### config.mk
export PLATFORM = asap7
export DESIGN_NAME = logic_unit_seq
export DESIGN_NICKNAME = d
export VERILOG_FILES = /design/src/rtl/logic_unit_seq.sv
export SDC_FILE = /design/constraint.sdc
export NUM_CORES = 1
export LEC_CHECK = 0
export BUFFER_PORTS_ARGS = -buffer_cell BUFx2_ASAP7_75t_R
export CELL_PAD_IN_SITES_DETAIL_PLACEMENT = 0
export CELL_PAD_IN_SITES_GLOBAL_PLACEMENT = 1
export CORE_ASPECT_RATIO = 1.5
export CORE_MARGIN = 1
export CORE_UTILIZATION = 51
export CORNER = TC
export CTS_CLUSTER_SIZE = 20
export DETAILED_ROUTE_END_ITERATION = 16
export HOLD_SLACK_MARGIN = 8.0
export PLACE_DENSITY = 0.92
export SETUP_SLACK_MARGIN = 10.0
export SYNTH_ARGS = -nofsm -noshare
export SYNTH_HDL_FRONTEND = slang
export SYNTH_SLANG_ARGS = --single-unit
### constraint.sdc
# times in ps, capacitances in fF
create_clock -name clk -period 560 [get_ports clk]
set_input_delay 28 -clock clk [delete_from_list [all_inputs] [get_ports clk]]
set_output_delay 28 -clock clk [all_outputs]
set_load 2 [all_outputs]
### src/rtl/logic_unit_seq.sv
// ============================================================================
// Module      : logic_unit_seq
// Description : Registered AND/OR/XOR/XNOR unit with single-shot and
//               burst-accumulate modes under valid/ready handshakes.
//               Optional out_parity port enabled by LOGIC_UNIT_PARITY_EN.
// Revision    : 1.0 - initial release
// ============================================================================
`default_nettype none

module logic_unit_seq #(
  parameter int WIDTH = 8,
  parameter int CNT_W = 8
) (
  input  logic             clk,
  input  logic             rst_n,
  input  logic             in_valid,
  output logic             in_ready,
  input  logic [WIDTH-1:0] in_a,
  input  logic [WIDTH-1:0] in_b,
  input  logic [1:0]       in_op,
  input  logic             in_acc,
  input  logic             in_last,
  output logic             out_valid,
  input  logic             out_ready,
  output logic [WIDTH-1:0] out_y,
  output logic             out_zero,
  output logic [CNT_W-1:0] out_beats,
`ifdef LOGIC_UNIT_PARITY_EN
  output logic             out_parity,
`endif
  output logic             out_sat
);

  typedef enum logic [1:0] {
    IDLE = 2'd0,
    ACC  = 2'd1,
    FULL = 2'd2
  } state_t;

  state_t           r_state;
  state_t           w_state_nxt;
  logic [WIDTH-1:0] r_acc;
  logic [1:0]       r_opl;
  logic [CNT_W-1:0] r_cnt;
  logic             r_sat;
  logic [WIDTH-1:0] r_y;
  logic             r_zero;
  logic [CNT_W-1:0] r_beats;
  logic             r_out_sat;

  logic             w_fire;
  logic             w_in_acc_state;
  logic [1:0]       w_op;
  logic [WIDTH-1:0] w_ab;
  logic [WIDTH-1:0] w_fold;
  logic             w_cnt_max;
  logic [CNT_W-1:0] w_cnt_inc;
  logic             w_sat_nxt;

  function automatic logic [WIDTH-1:0] f_op(input logic [WIDTH-1:0] x,
                                            input logic [WIDTH-1:0] y,
                                            input logic [1:0]       op);
    case (op)
      2'b00:   f_op = x & y;
      2'b01:   f_op = x | y;
      2'b10:   f_op = x ^ y;
      default: f_op = ~(x ^ y);
    endcase
  endfunction

  assign out_valid      = (r_state == FULL);
  assign in_ready       = !out_valid || out_ready;
  assign w_fire         = in_valid && in_ready;
  assign w_in_acc_state = (r_state == ACC);

  // Inside a burst the latched op governs both the pair and the fold.
  assign w_op      = w_in_acc_state ? r_opl : in_op;
  assign w_ab      = f_op(in_a, in_b, w_op);
  assign w_fold    = f_op(r_acc, w_ab, r_opl);
  assign w_cnt_max = &r_cnt;
  assign w_cnt_inc = w_cnt_max ? r_cnt : r_cnt + CNT_W'(1);
  assign w_sat_nxt = r_sat | w_cnt_max;

  always_comb begin
    w_state_nxt = r_state;
    case (r_state)
      ACC: begin
        if (w_fire && in_last) w_state_nxt = FULL;
      end
      default: begin
        if (w_fire) begin
          w_state_nxt = (in_acc && !in_last) ? ACC : FULL;
        end else if (r_state == FULL && out_ready) begin
          w_state_nxt = IDLE;
        end
      end
    endcase
  end

  always_ff @(posedge clk) begin
    if (!rst_n) begin
      r_state   <= IDLE;
      r_acc     <= '0;
      r_opl     <= '0;
      r_cnt     <= '0;
      r_sat     <= 1'b0;
      r_y       <= '0;
      r_zero    <= 1'b0;
      r_beats   <= '0;
      r_out_sat <= 1'b0;
    end else begin
      r_state <= w_state_nxt;
      if (w_fire) begin
        if (w_in_acc_state) begin
          if (in_last) begin
            r_y       <= w_fold;
            r_zero    <= (w_fold == '0);
            r_beats   <= w_cnt_inc;
            r_out_sat <= w_sat_nxt;
          end else begin
            r_acc <= w_fold;
            r_cnt <= w_cnt_inc;
            r_sat <= w_sat_nxt;
          end
        end else if (in_acc && !in_last) begin
          r_acc <= w_ab;
          r_opl <= in_op;
          r_cnt <= CNT_W'(1);
          r_sat <= 1'b0;
        end else begin
          r_y       <= w_ab;
          r_zero    <= (w_ab == '0);
          r_beats   <= CNT_W'(1);
          r_out_sat <= 1'b0;
        end
      end
    end
  end

`ifdef LOGIC_UNIT_PARITY_EN
  logic r_parity;

  always_ff @(posedge clk) begin
    if (!rst_n) begin
      r_parity <= 1'b0;
    end else if (w_fire) begin
      if (w_in_acc_state) begin
        if (in_last) r_parity <= ^w_fold;
      end else if (!(in_acc && !in_last)) begin
        r_parity <= ^w_ab;
      end
    end
  end

  assign out_parity = r_parity;
`endif

  assign out_y     = r_y;
  assign out_zero  = r_zero;
  assign out_beats = r_beats;
  assign out_sat   = r_out_sat;

endmodule

`default_nettype wire

==> impl_results.md, run 1 <==
- Status: completed
- Synth Register Bits: 39
- Final #Nets: 519
- Yosys top cell by area: DFFHQNx1
- Leak pwr: 49.1 nW
- ANT nets after route: 0
- Via count: roughly 4,400
- Number of core rows: 47
- Final setup vio count: 0
- First-pass GRT wire length: 1.90 mm
- Routability cong.: between 0.5 and 0.6
- Inserted Diodes: 0
- Max-slew headroom: 0.525
- CP startpoint kind: flop
- Dpl cells: 580
- Worst Setup Path Type: flop to flop
- PortBufs: 43
- Post-CTS setup buffers: 0
- Fin crit share: 0.871
- Pre-CTS setup slack: 82.3 ps
- Cell variety after synth: 43
- Layout area overhead: 4.38%
- Hold violation total from the final report: 0
- Tot GR Track Use: 0.0891
- Share of the synthesized area in the top cell type: 0.201
- Initial DRC count: between 150 and 200
- Die ar.: roughly 160 um^2
- Die Width: ~11 um
- Largest net degree at the start of global routing: 41
- Net count of the mapped netlist: 516
- Syn_area_per_cell: ~0.12 um^2
- CTS buffer count: 5
- Layout cell share with drive strength beyond 1: 0.391
- Hold path depth: 4
- Data required, critical path: 613 ps
- Post-layout util: 0.546
- Design Area, Final: between 50 and 60 um^2
- Detailed placer's ending HPWL: 854 um
- Clock-pin slew on the worst setup and hold paths: 24 ps
- Final hold slack: 20.9 ps
- CTS Buffer Depth: 2
- Clock root cell: BUFx4
- CTS tree: done
- Crit-path max FO: 19
- Slew Viols, Final: 0
- Seq/Total Area, Yosys: 0.201
- Clock sinks: 39
- Fmax: 2050 MHz
- # IOs: 44
- Setup_tns: 0 ps
- R2R cell count: 10
- Vias in the first global route: 4,182
- RSZ-0062 raised after global routing: false
- Critical path data arrival time: 541 ps
- CTS H-tree depth: 2
- Final wirelength: ~1.1 mm
- Max rail drop VDD: 1.57 mV
- Final setup margin: 72.0 ps
- Worst-skew pair later-pin latency: 57 ps
- Via-per-instance ratio: 7.52
- HP Class: input port to flop
- Clock Skews: between 3 and 4 ps
- Mapped Cells: 492
- Total gr overflow: 0
- Worst-Margin Slew: 152 ps
- Synth top area cells: DFFHQNx1, OA211x2, AO21x1, OA21x2, BUFx2
- Mean routed wirelength per cell: 1.95 um
- Crit. End Element: flop
- Mapped cell area: about 57 um^2
- Ys flop type: DFFHQNx1
- Asr flop ratio synth: 0
- Synth warnings: 1
- CTS resizes: 0
- Total Power: 0.265 mW
- First drt pass iteration count: 4
- DP Area: 58.1 um^2
- Post-layout min period: roughly 500 ps
- Core box area: 108 um^2
- Max-Cap Viols: 0
- Starting Density: 0.523
- Die Y: 14.9 um
- Residual DRC: 0
- Layout Cells excl Fill: 590
- Power density cells: 4490 nW/um^2
[routing by layer]
metal | global-route usage | routed length, um | vias up
M2 | 0.185 | 399 | 2413
M3 | 0.203 | 637 | 224
M4 | 0.0134 | 85 | 24
M6 | 0 | 0 | 0
M5 | 0.0244 | 26 | 0
M1 | - | - | 1778
M7 | 0 | 0 | -
[cell type report]
type | instances | area [um^2]
multi-input combinational | 356 | 38.3
sequential | 39 | 11.4
inverter | 43 | 2.08
tap | 94 | 2.74
fill | 578 | 49.2
clock buffer | 8 | 0.860
timing repair buffer | 50 | 3.72
[critical path, stage by stage, from the launching register on]
cell,delay [ps]
DFFHQNx1,93
INVx6,20
AO21x1,72
AND3x1,38
OR5x1,53
AND3x1,43
AND2x2,36
MAJx2,27
AO32x1,29
AO221x1,30
AO32x2,34
[cells by family after synthesis]
logic type	synth area share
AO/OA/AOI/OAI	0.372
XOR/XNOR	0.0492
adder cells (fa/ha/maj)	0.00927
buffers and inverters	0.122
flip-flops	0.201
AND/OR/NAND/NOR	0.247
[registers in the layout, indices dropped and copies added (netlist names)]
signal,count
out_beats,8
out_sat,1
out_y,8
out_zero,1
r_acc,8
r_cnt,8
r_opl,2
r_sat,1
r_state,2
[synth_stat cells (8+ instances only)]
cell	instances
AOI21x1	11
OR3x1	20
BUFx6f	8
NAND2x1	29
AND2x2	18
XNOR2x2	11
DFFHQNx1	39
OR5x1	9
OA21x2	32
OR4x1	10
OAI21x1	10
AO21x1	50
OA211x2	45
NOR2x1	14
BUFx2	38
AND3x1	28
INVx1	39
[final timing paths]
check / endpoint / slack (ps) / from
setup / recovery: out_zero$_SDFFE_PN0P_ / 72 / r_state[0]$_SDFFE_PN0P_
hold / removal: r_state[0]$_SDFFE_PN0P_ / 21 / in_last
setup reg to reg: out_zero$_SDFFE_PN0P_ / 72 / r_state[0]$_SDFFE_PN0P_
hold reg to reg: r_sat$_SDFFE_PN0P_ / 69 / r_sat$_SDFFE_PN0P_
[repair_timing]
action,CTS,global route
endpoints found under the hold margin,2,0
hold buffers,2,0
setup endpoints to repair,0,0
[where the power goes]
part | total (mW) | internal, mW | switching, mW
registers | 0.0960 | 0.0902 | 0.00579
clock network | 0.0550 | 0.0271 | 0.0278
logic | 0.114 | 0.0551 | 0.0593
[placed cells by master (no fill, tap or decap), drive strengths merged, types with 3 or more instances in the layout]
master  Yosys  final
AND2       20     20
AND3       29     29
AND4        7      7
AO21       50     50
AO22        4      4
AO221       4      4
AO32        7      7
AOI21      11     11
AOI211      6      6
AOI22       4      4
BUF        54     58
DFFHQN     39     39
INV        43     43
MAJ         4      4
NAND2      29     29
NAND3       3      3
NOR2       14     14
OA21       32     32
OA211      45     45
OA22        6      6
OAI21      10     10
OAI22       4      4
OR2         6      6
OR3        21     21
OR4        10     10
OR5         9      9
XNOR2      15     15
Note: power is estimated with default switching activity, not from simulation.
==> run 2: changes to the inputs <==
- CELL_PAD_IN_SITES_DETAIL_PLACEMENT: 0 -> default
- CELL_PAD_IN_SITES_GLOBAL_PLACEMENT: 1 -> default
- CORE_UTILIZATION: 51 -> 52
- PLACE_DENSITY: 0.92 -> 0.76
==> run 2 against run 1 <==
  * Cell count did not move
  * Clock power rose by 3%
  * Clock skew rose by 0.80 ps
  * Power rose by 0.53%
  * Via count rose by 2.0%
  * Non-clock buffer count did not move
  * Critical endpoint unchanged
  * Largest power group unchanged
==> impl_results.md, run 2 (synthesized netlist as in run 1, its figures left out) <==
- CTS hold repair buffers: 2
- Critical R2R Launch: r_state[0]$_SDFFE_PN0P_
- Starting Density: 0.526
- Final #Nets: 519
- CP startpoint kind: flop
- HP Class: input port to flop
- CTS resizes: 0
- Largest net degree at the start of global routing: 41
- Fmax: 2070 MHz
- Final wirelength: 1.14 mm
- Die Width: 10.5 um
- Endpoint of the worst hold path: r_state[0]$_SDFFE_PN0P_
- Clock-pin slew on the worst setup and hold paths: 26 ps
- R2R Path End: out_zero$_SDFFE_PN0P_
- Clock power frac: 0.212
- Critical path cell sequence: INVx6, AO21x1, AND3x1, OR5x1, AND3x1, AND2x2, MAJx2, AO32x1, AO221x1, AO32x2
- Switching Share: 0.360
- Layout area overhead: 4.43%
- Max-Cap Viols: 0
- Layout Cells excl Fill: 590
- Delay-heaviest family, CP: simple AND/OR/NAND/NOR gates
- Max incr delay on CP: 94 ps
- # IOs: 44
- Worst-Margin Slew: 147 ps
- Post-CTS setup buffers: 0
- Crit-path max FO: 19
- Max rail drop VDD: 1.48 mV
- PortBufs: 43
- Core box area: 108 um^2
- Hold path depth: 4
- Worst Setup Path Type: flop to flop
- Worst-skew pair later-pin latency: around 58 ps
- Detailed placer's ending HPWL: about 830 um
- P_sw: between 0.09 and 0.1 mW
- Via count: around 4,500
- Max-slew headroom: 0.539
- CTS Buffer Depth: 2
- Vias in the first global route: 4,193
- Cell Int Power: 0.171 mW
- CTS buffer count: 5
- Status: completed
- Reg2reg setup slack: roughly 77 ps
- Die ar.: 155 um^2
- Final setup vio count: 0
- Leak pwr: 49.2 nW
- Initial DRC count: 122
- Power density cells: roughly 4500 nW/um^2
- CTS tree: done
- Fin crit share: 0.863
- Tot GR Track Use: 0.0910
- First drt pass iteration count: 4
- Hold_sp: in_last
- Setup_tns: 0 ps
- Dpl cells: a little under 600
- Combinational share of power: 0.428
- Layout cell share with drive strength beyond 1: 0.391
- Leading cell type in the layout, fill and taps excluded: AO21x1
- Mean routed wirelength per cell: 1.93 um
- First-pass GRT wire length: roughly 1.9 mm
- Slowest CP cell: DFFHQNx1
- Die Y: 14.8 um
- CTS H-tree depth: 2
- Clock sinks: 39
- Critical path's most frequent cell: AND3x1
- Most frequent cells in the layout: AO21x1, OA211x2, BUFx2, INVx1, DFFHQNx1
- R2R cell count: 10
- Residual DRC: 0
- Seq pwr share: 0.360
- Crit path buf inv count: 1
- Inserted Diodes: 0
- Data required, critical path: 618 ps
- Crit. End Element: flop
- Clock root cell: BUFx4
- Clock Skews: ~4.4 ps
- Critical path data arrival time: 541 ps
- Number of core rows: 47
- RSZ-0062 raised after global routing: false
- Post-layout min period: 483 ps
- Hold violation total from the final report: 0
- ANT nets after route: 0
- Via-per-instance ratio: 7.67
- Total gr overflow: 0
- Slew Viols, Final: 0
- Final hold slack: 18.1 ps
- Routability cong.: 0.536
==> run 2: cell types whose count changed in the layout (fill, tap and decap cells not counted) <==
cell,previous run,this run
BUFx2,47,45
INVx3,0,1
INVx5,0,1
==> run 2: worst max path at each step <==
stage / from / end / slack [ps] / cells after the start
2_1_floorplan: r_state[1]$_SDFFE_PN0P_ / out_zero$_SDFFE_PN0P_ / 159 / 13
3_3_place_gp: r_state[0]$_SDFFE_PN0P_ / out_zero$_SDFFE_PN0P_ / 91 / 10
3_5_place_dp: r_state[0]$_SDFFE_PN0P_ / out_zero$_SDFFE_PN0P_ / 83 / 10
4_1_cts: r_state[0]$_SDFFE_PN0P_ / out_zero$_SDFFE_PN0P_ / 82 / 10
5_1_grt: r_state[0]$_SDFFE_PN0P_ / out_zero$_SDFFE_PN0P_ / 65 / 10
6_report: r_state[0]$_SDFFE_PN0P_ / out_zero$_SDFFE_PN0P_ / 77 / 10
==> run 2: layout make-up <==
| cell class | instances | area [um^2] |
|---|---|---|
| Multi-Input combinational cell | 356 | 38.3 |
| Fill cell | 600 | 48.4 |
| Timing Repair Buffer | 50 | 3.72 |
| Sequential cell | 39 | 11.4 |
| Tap cell | 94 | 2.74 |
| Inverter | 43 | 2.08 |
| Clock buffer | 6 | 0.714 |
| Clock inverter | 2 | 0.175 |
==> run 2: metal layers <==
layer | vias to the layer above | wire length (um) | global-route usage
M1 | 1777 | - | -
M2 | 2490 | 401 | 0.180
M3 | 227 | 615 | 0.208
M4 | 32 | 86 | 0.0188
M5 | 0 | 34 | 0.0296
M6 | 0 | 0 | 0
M7 | - | 0 | 0
==> run 2: power by group through the flow <==
| stage | logic (mW) | clock network [mW] | registers, mW |
|---|---|---|---|
| 2_1_floorplan | 0.109 | 0 | 0.0969 |
| 3_3_place_gp | 0.112 | 0 | 0.0993 |
| 3_5_place_dp | 0.114 | 0 | 0.0994 |
| 4_1_cts | 0.114 | 0.0561 | 0.0959 |
| 5_1_grt | 0.119 | 0.0586 | 0.0963 |
| 6_report | 0.114 | 0.0565 | 0.0959 |
==> run 2: metrics by stage <==
step	power, mW	worst slack, ps	area (um^2)	util
after global placement	0.211	91.2	58.1	0.540
after CTS	0.266	82.0	59.1	0.550
final	0.267	76.7	59.1	0.550
after detailed placement	0.213	82.7	58.1	0.540
after global routing	0.274	65.4	59.1	0.550
after floorplan	0.206	159	56.6	-
==> run 2: worst min-delay path: stages <==
cell	delay, ps
BUFx2	17
OA21x2	22
OAI21x1	8
AND2x2	19
==> run 3: changes to the inputs <==
- clock period: 560 -> 570 ps (I/O delays scaled with it)
==> run 3 against run 2 <==
  * Setup slack improved by 5.5 ps
  * Critical path depth did not move
  * Wire length fell by 0.26%
  * Power fell by 6.4%
  * Via count fell by 0.15%
  * Critical path type unchanged
  * Combinational power barely moved
  * Flip-flop and latch count did not move
  * Clock power fell by 24%
  * Highest routed layer unchanged
  * Core utilization fell by 0.28 points
  * Clock-buffer cell count did not move
  * Worst hold slack improved by 6.0 ps
  * Sequential share of layout area rose by 0.10 points
==> impl_results.md, run 3 (synthesized netlist as in run 1, its figures left out) <==
- Starting Density: 0.526
- Crit. Startpoint: r_state[0]$_SDFFE_PN0P_
- Layout Cells excl Fill: ~590
- Fmax: ~2000 MHz
- Final #Nets: 519
- Pre-CTS setup slack: 93.2 ps
- Die ar.: 155 um^2
- Clock-pin slew on the worst setup and hold paths: 22 ps
- Layout area overhead: 3.89%
- Critical R2R Launch: r_state[0]$_SDFFE_PN0P_
- CTS tree: done
- Residual DRC: 0
- Slew Viols, Final: 0
- Leak pwr: 48.7 nW
- Number of core rows: 47
- Clock sinks: 39
- Setup_tns: 0 ps
- First drt pass iteration count: 4
- HP Class: input port to flop
- CTS buffer count: 5
- Worst-Margin Slew: 151 ps
- Inserted Diodes: 0
- PortBufs: 43
- Largest net degree at the start of global routing: 41
- CTS Buffer Depth: 2
- Critical Path End: out_zero$_SDFFE_PN0P_
- Total gr overflow: 0
- Critical path data arrival time: 540 ps
- Data required, critical path: a little over 600 ps
- Routability cong.: 0.553
- Max-slew headroom: 0.528
- Max rail drop VDD: 1.30 mV
- Power density cells: 4240 nW/um^2
- Clock Skews: roughly 3.1 ps
- Clock root cell: BUFx4
- Final hold slack: around 24 ps
- Most frequent cells in the layout: AO21x1, BUFx2, OA211x2, INVx1, DFFHQNx1
- R2R Path End: out_zero$_SDFFE_PN0P_
- Core box area: 108 um^2
- CP startpoint kind: flop
- Final setup margin: 82.3 ps
- # IOs: 44
- Hold violation total from the final report: 0
- Initial DRC count: approximately 190
- Vias in the first global route: 4,119
- Tot GR Track Use: 0.0904
- Via count: 4,519
- Total Power: 0.250 mW
- Die Width: ~11 um
- Reg2reg setup slack: 82 ps
- ANT nets after route: 0
- R2R cell count: 10
- Final setup vio count: 0
- Dpl cells: 580
- Max-Cap Viols: 0
- Post-CTS setup buffers: 0
- First-pass GRT wire length: roughly 1.8 mm
- Leading cell type in the layout, fill and taps excluded: AO21x1
- Via-per-instance ratio: 7.69
- RSZ-0062 raised after global routing: false
- Final wirelength: 1.13 mm
- Fin crit share: 0.856
- Post-layout min period: slightly below 500 ps
- Layout cell share with drive strength beyond 1: 0.389
- Crit. End Element: flop
- CTS H-tree depth: 2
- Worst-skew pair later-pin latency: roughly 56 ps
- Status: completed
- Worst Setup Path Type: flop to flop
- Die Y: 14.8 um
- Detailed placer's ending HPWL: 838 um
- Mean routed wirelength per cell: 1.93 um
- Crit-path max FO: 19
-- run 3: cell types whose count changed in the layout (fill, tap and decap cells not counted) --
cell    before  now
BUFx10       1    0
BUFx2       45   46
INVx3        1    0
INVx5        1    0
-- run 3: worst min-delay path by stage --
stage                             from                      end  slack (ps)  cells past startpoint
floorplan                     in_op[0]    r_opl[0]$_SDFFE_PN0P_          48                      1
global placement    r_sat$_SDFFE_PN0P_       r_sat$_SDFFE_PN0P_          69                      2
detailed placement            in_op[0]    r_opl[0]$_SDFFE_PN0P_          71                      2
CTS                           in_op[1]    r_opl[1]$_SDFFE_PN0P_           9                      2
global route                  in_op[0]    r_opl[0]$_SDFFE_PN0P_          23                      3
finish                         in_last  r_state[0]$_SDFFE_PN0P_          24                      4
-- run 3: critical path, stage by stage (launching register included) --
cell and delay (ps):
DFFHQNx1 92, INVx6 20, AO21x1 72, AND3x1 38, OR5x1 53, AND3x1 43
AND2x2 35, MAJx2 27, AO32x1 29, AO221x1 32, AO32x2 35
-- run 3: layout make-up --
cell class	instances	area, um^2
fillers	606	48.8
multi-input cells	356	38.3
flip-flops and latches	39	11.4
repair buffers	50	3.72
well taps	94	2.74
inverters	43	2.08
clock buffers	6	0.583
-- run 3: what timing repair did --
item / in CTS / in global routing
hold endpoints to repair: 1 / 1
hold buffers: 1 / 1
setup endpoints to repair: 0 / 0
gates resized for setup: 0 / 0
-- run 3: where the power goes --
part	switching (mW)	internal, mW	leakage, nW	total [mW]
Combinational	0.0583	0.0541	39.3	0.112
Sequential	0.00561	0.0887	8.72	0.0943
Clock	0.0252	0.0177	0.665	0.0429
Total	0.0891	0.161	48.7	0.250
-- run 3: per-stage QoR --
| step | utilization | cell area [um^2] |
|---|---|---|
| after floorplan | - | 56.6 |
| after global placement | 0.540 | 58.1 |
| after detailed placement | 0.540 | 58.1 |
| after CTS | 0.546 | 58.8 |
| after global routing | 0.547 | 58.8 |
| final | 0.547 | 58.8 |
-- run 3: per-layer routing --
layer,wire length (um),global-route usage
M7,0,0
M6,0,0
M5,28,0.0247
M4,83,0.0193
M3,638,0.214
M2,383,0.174
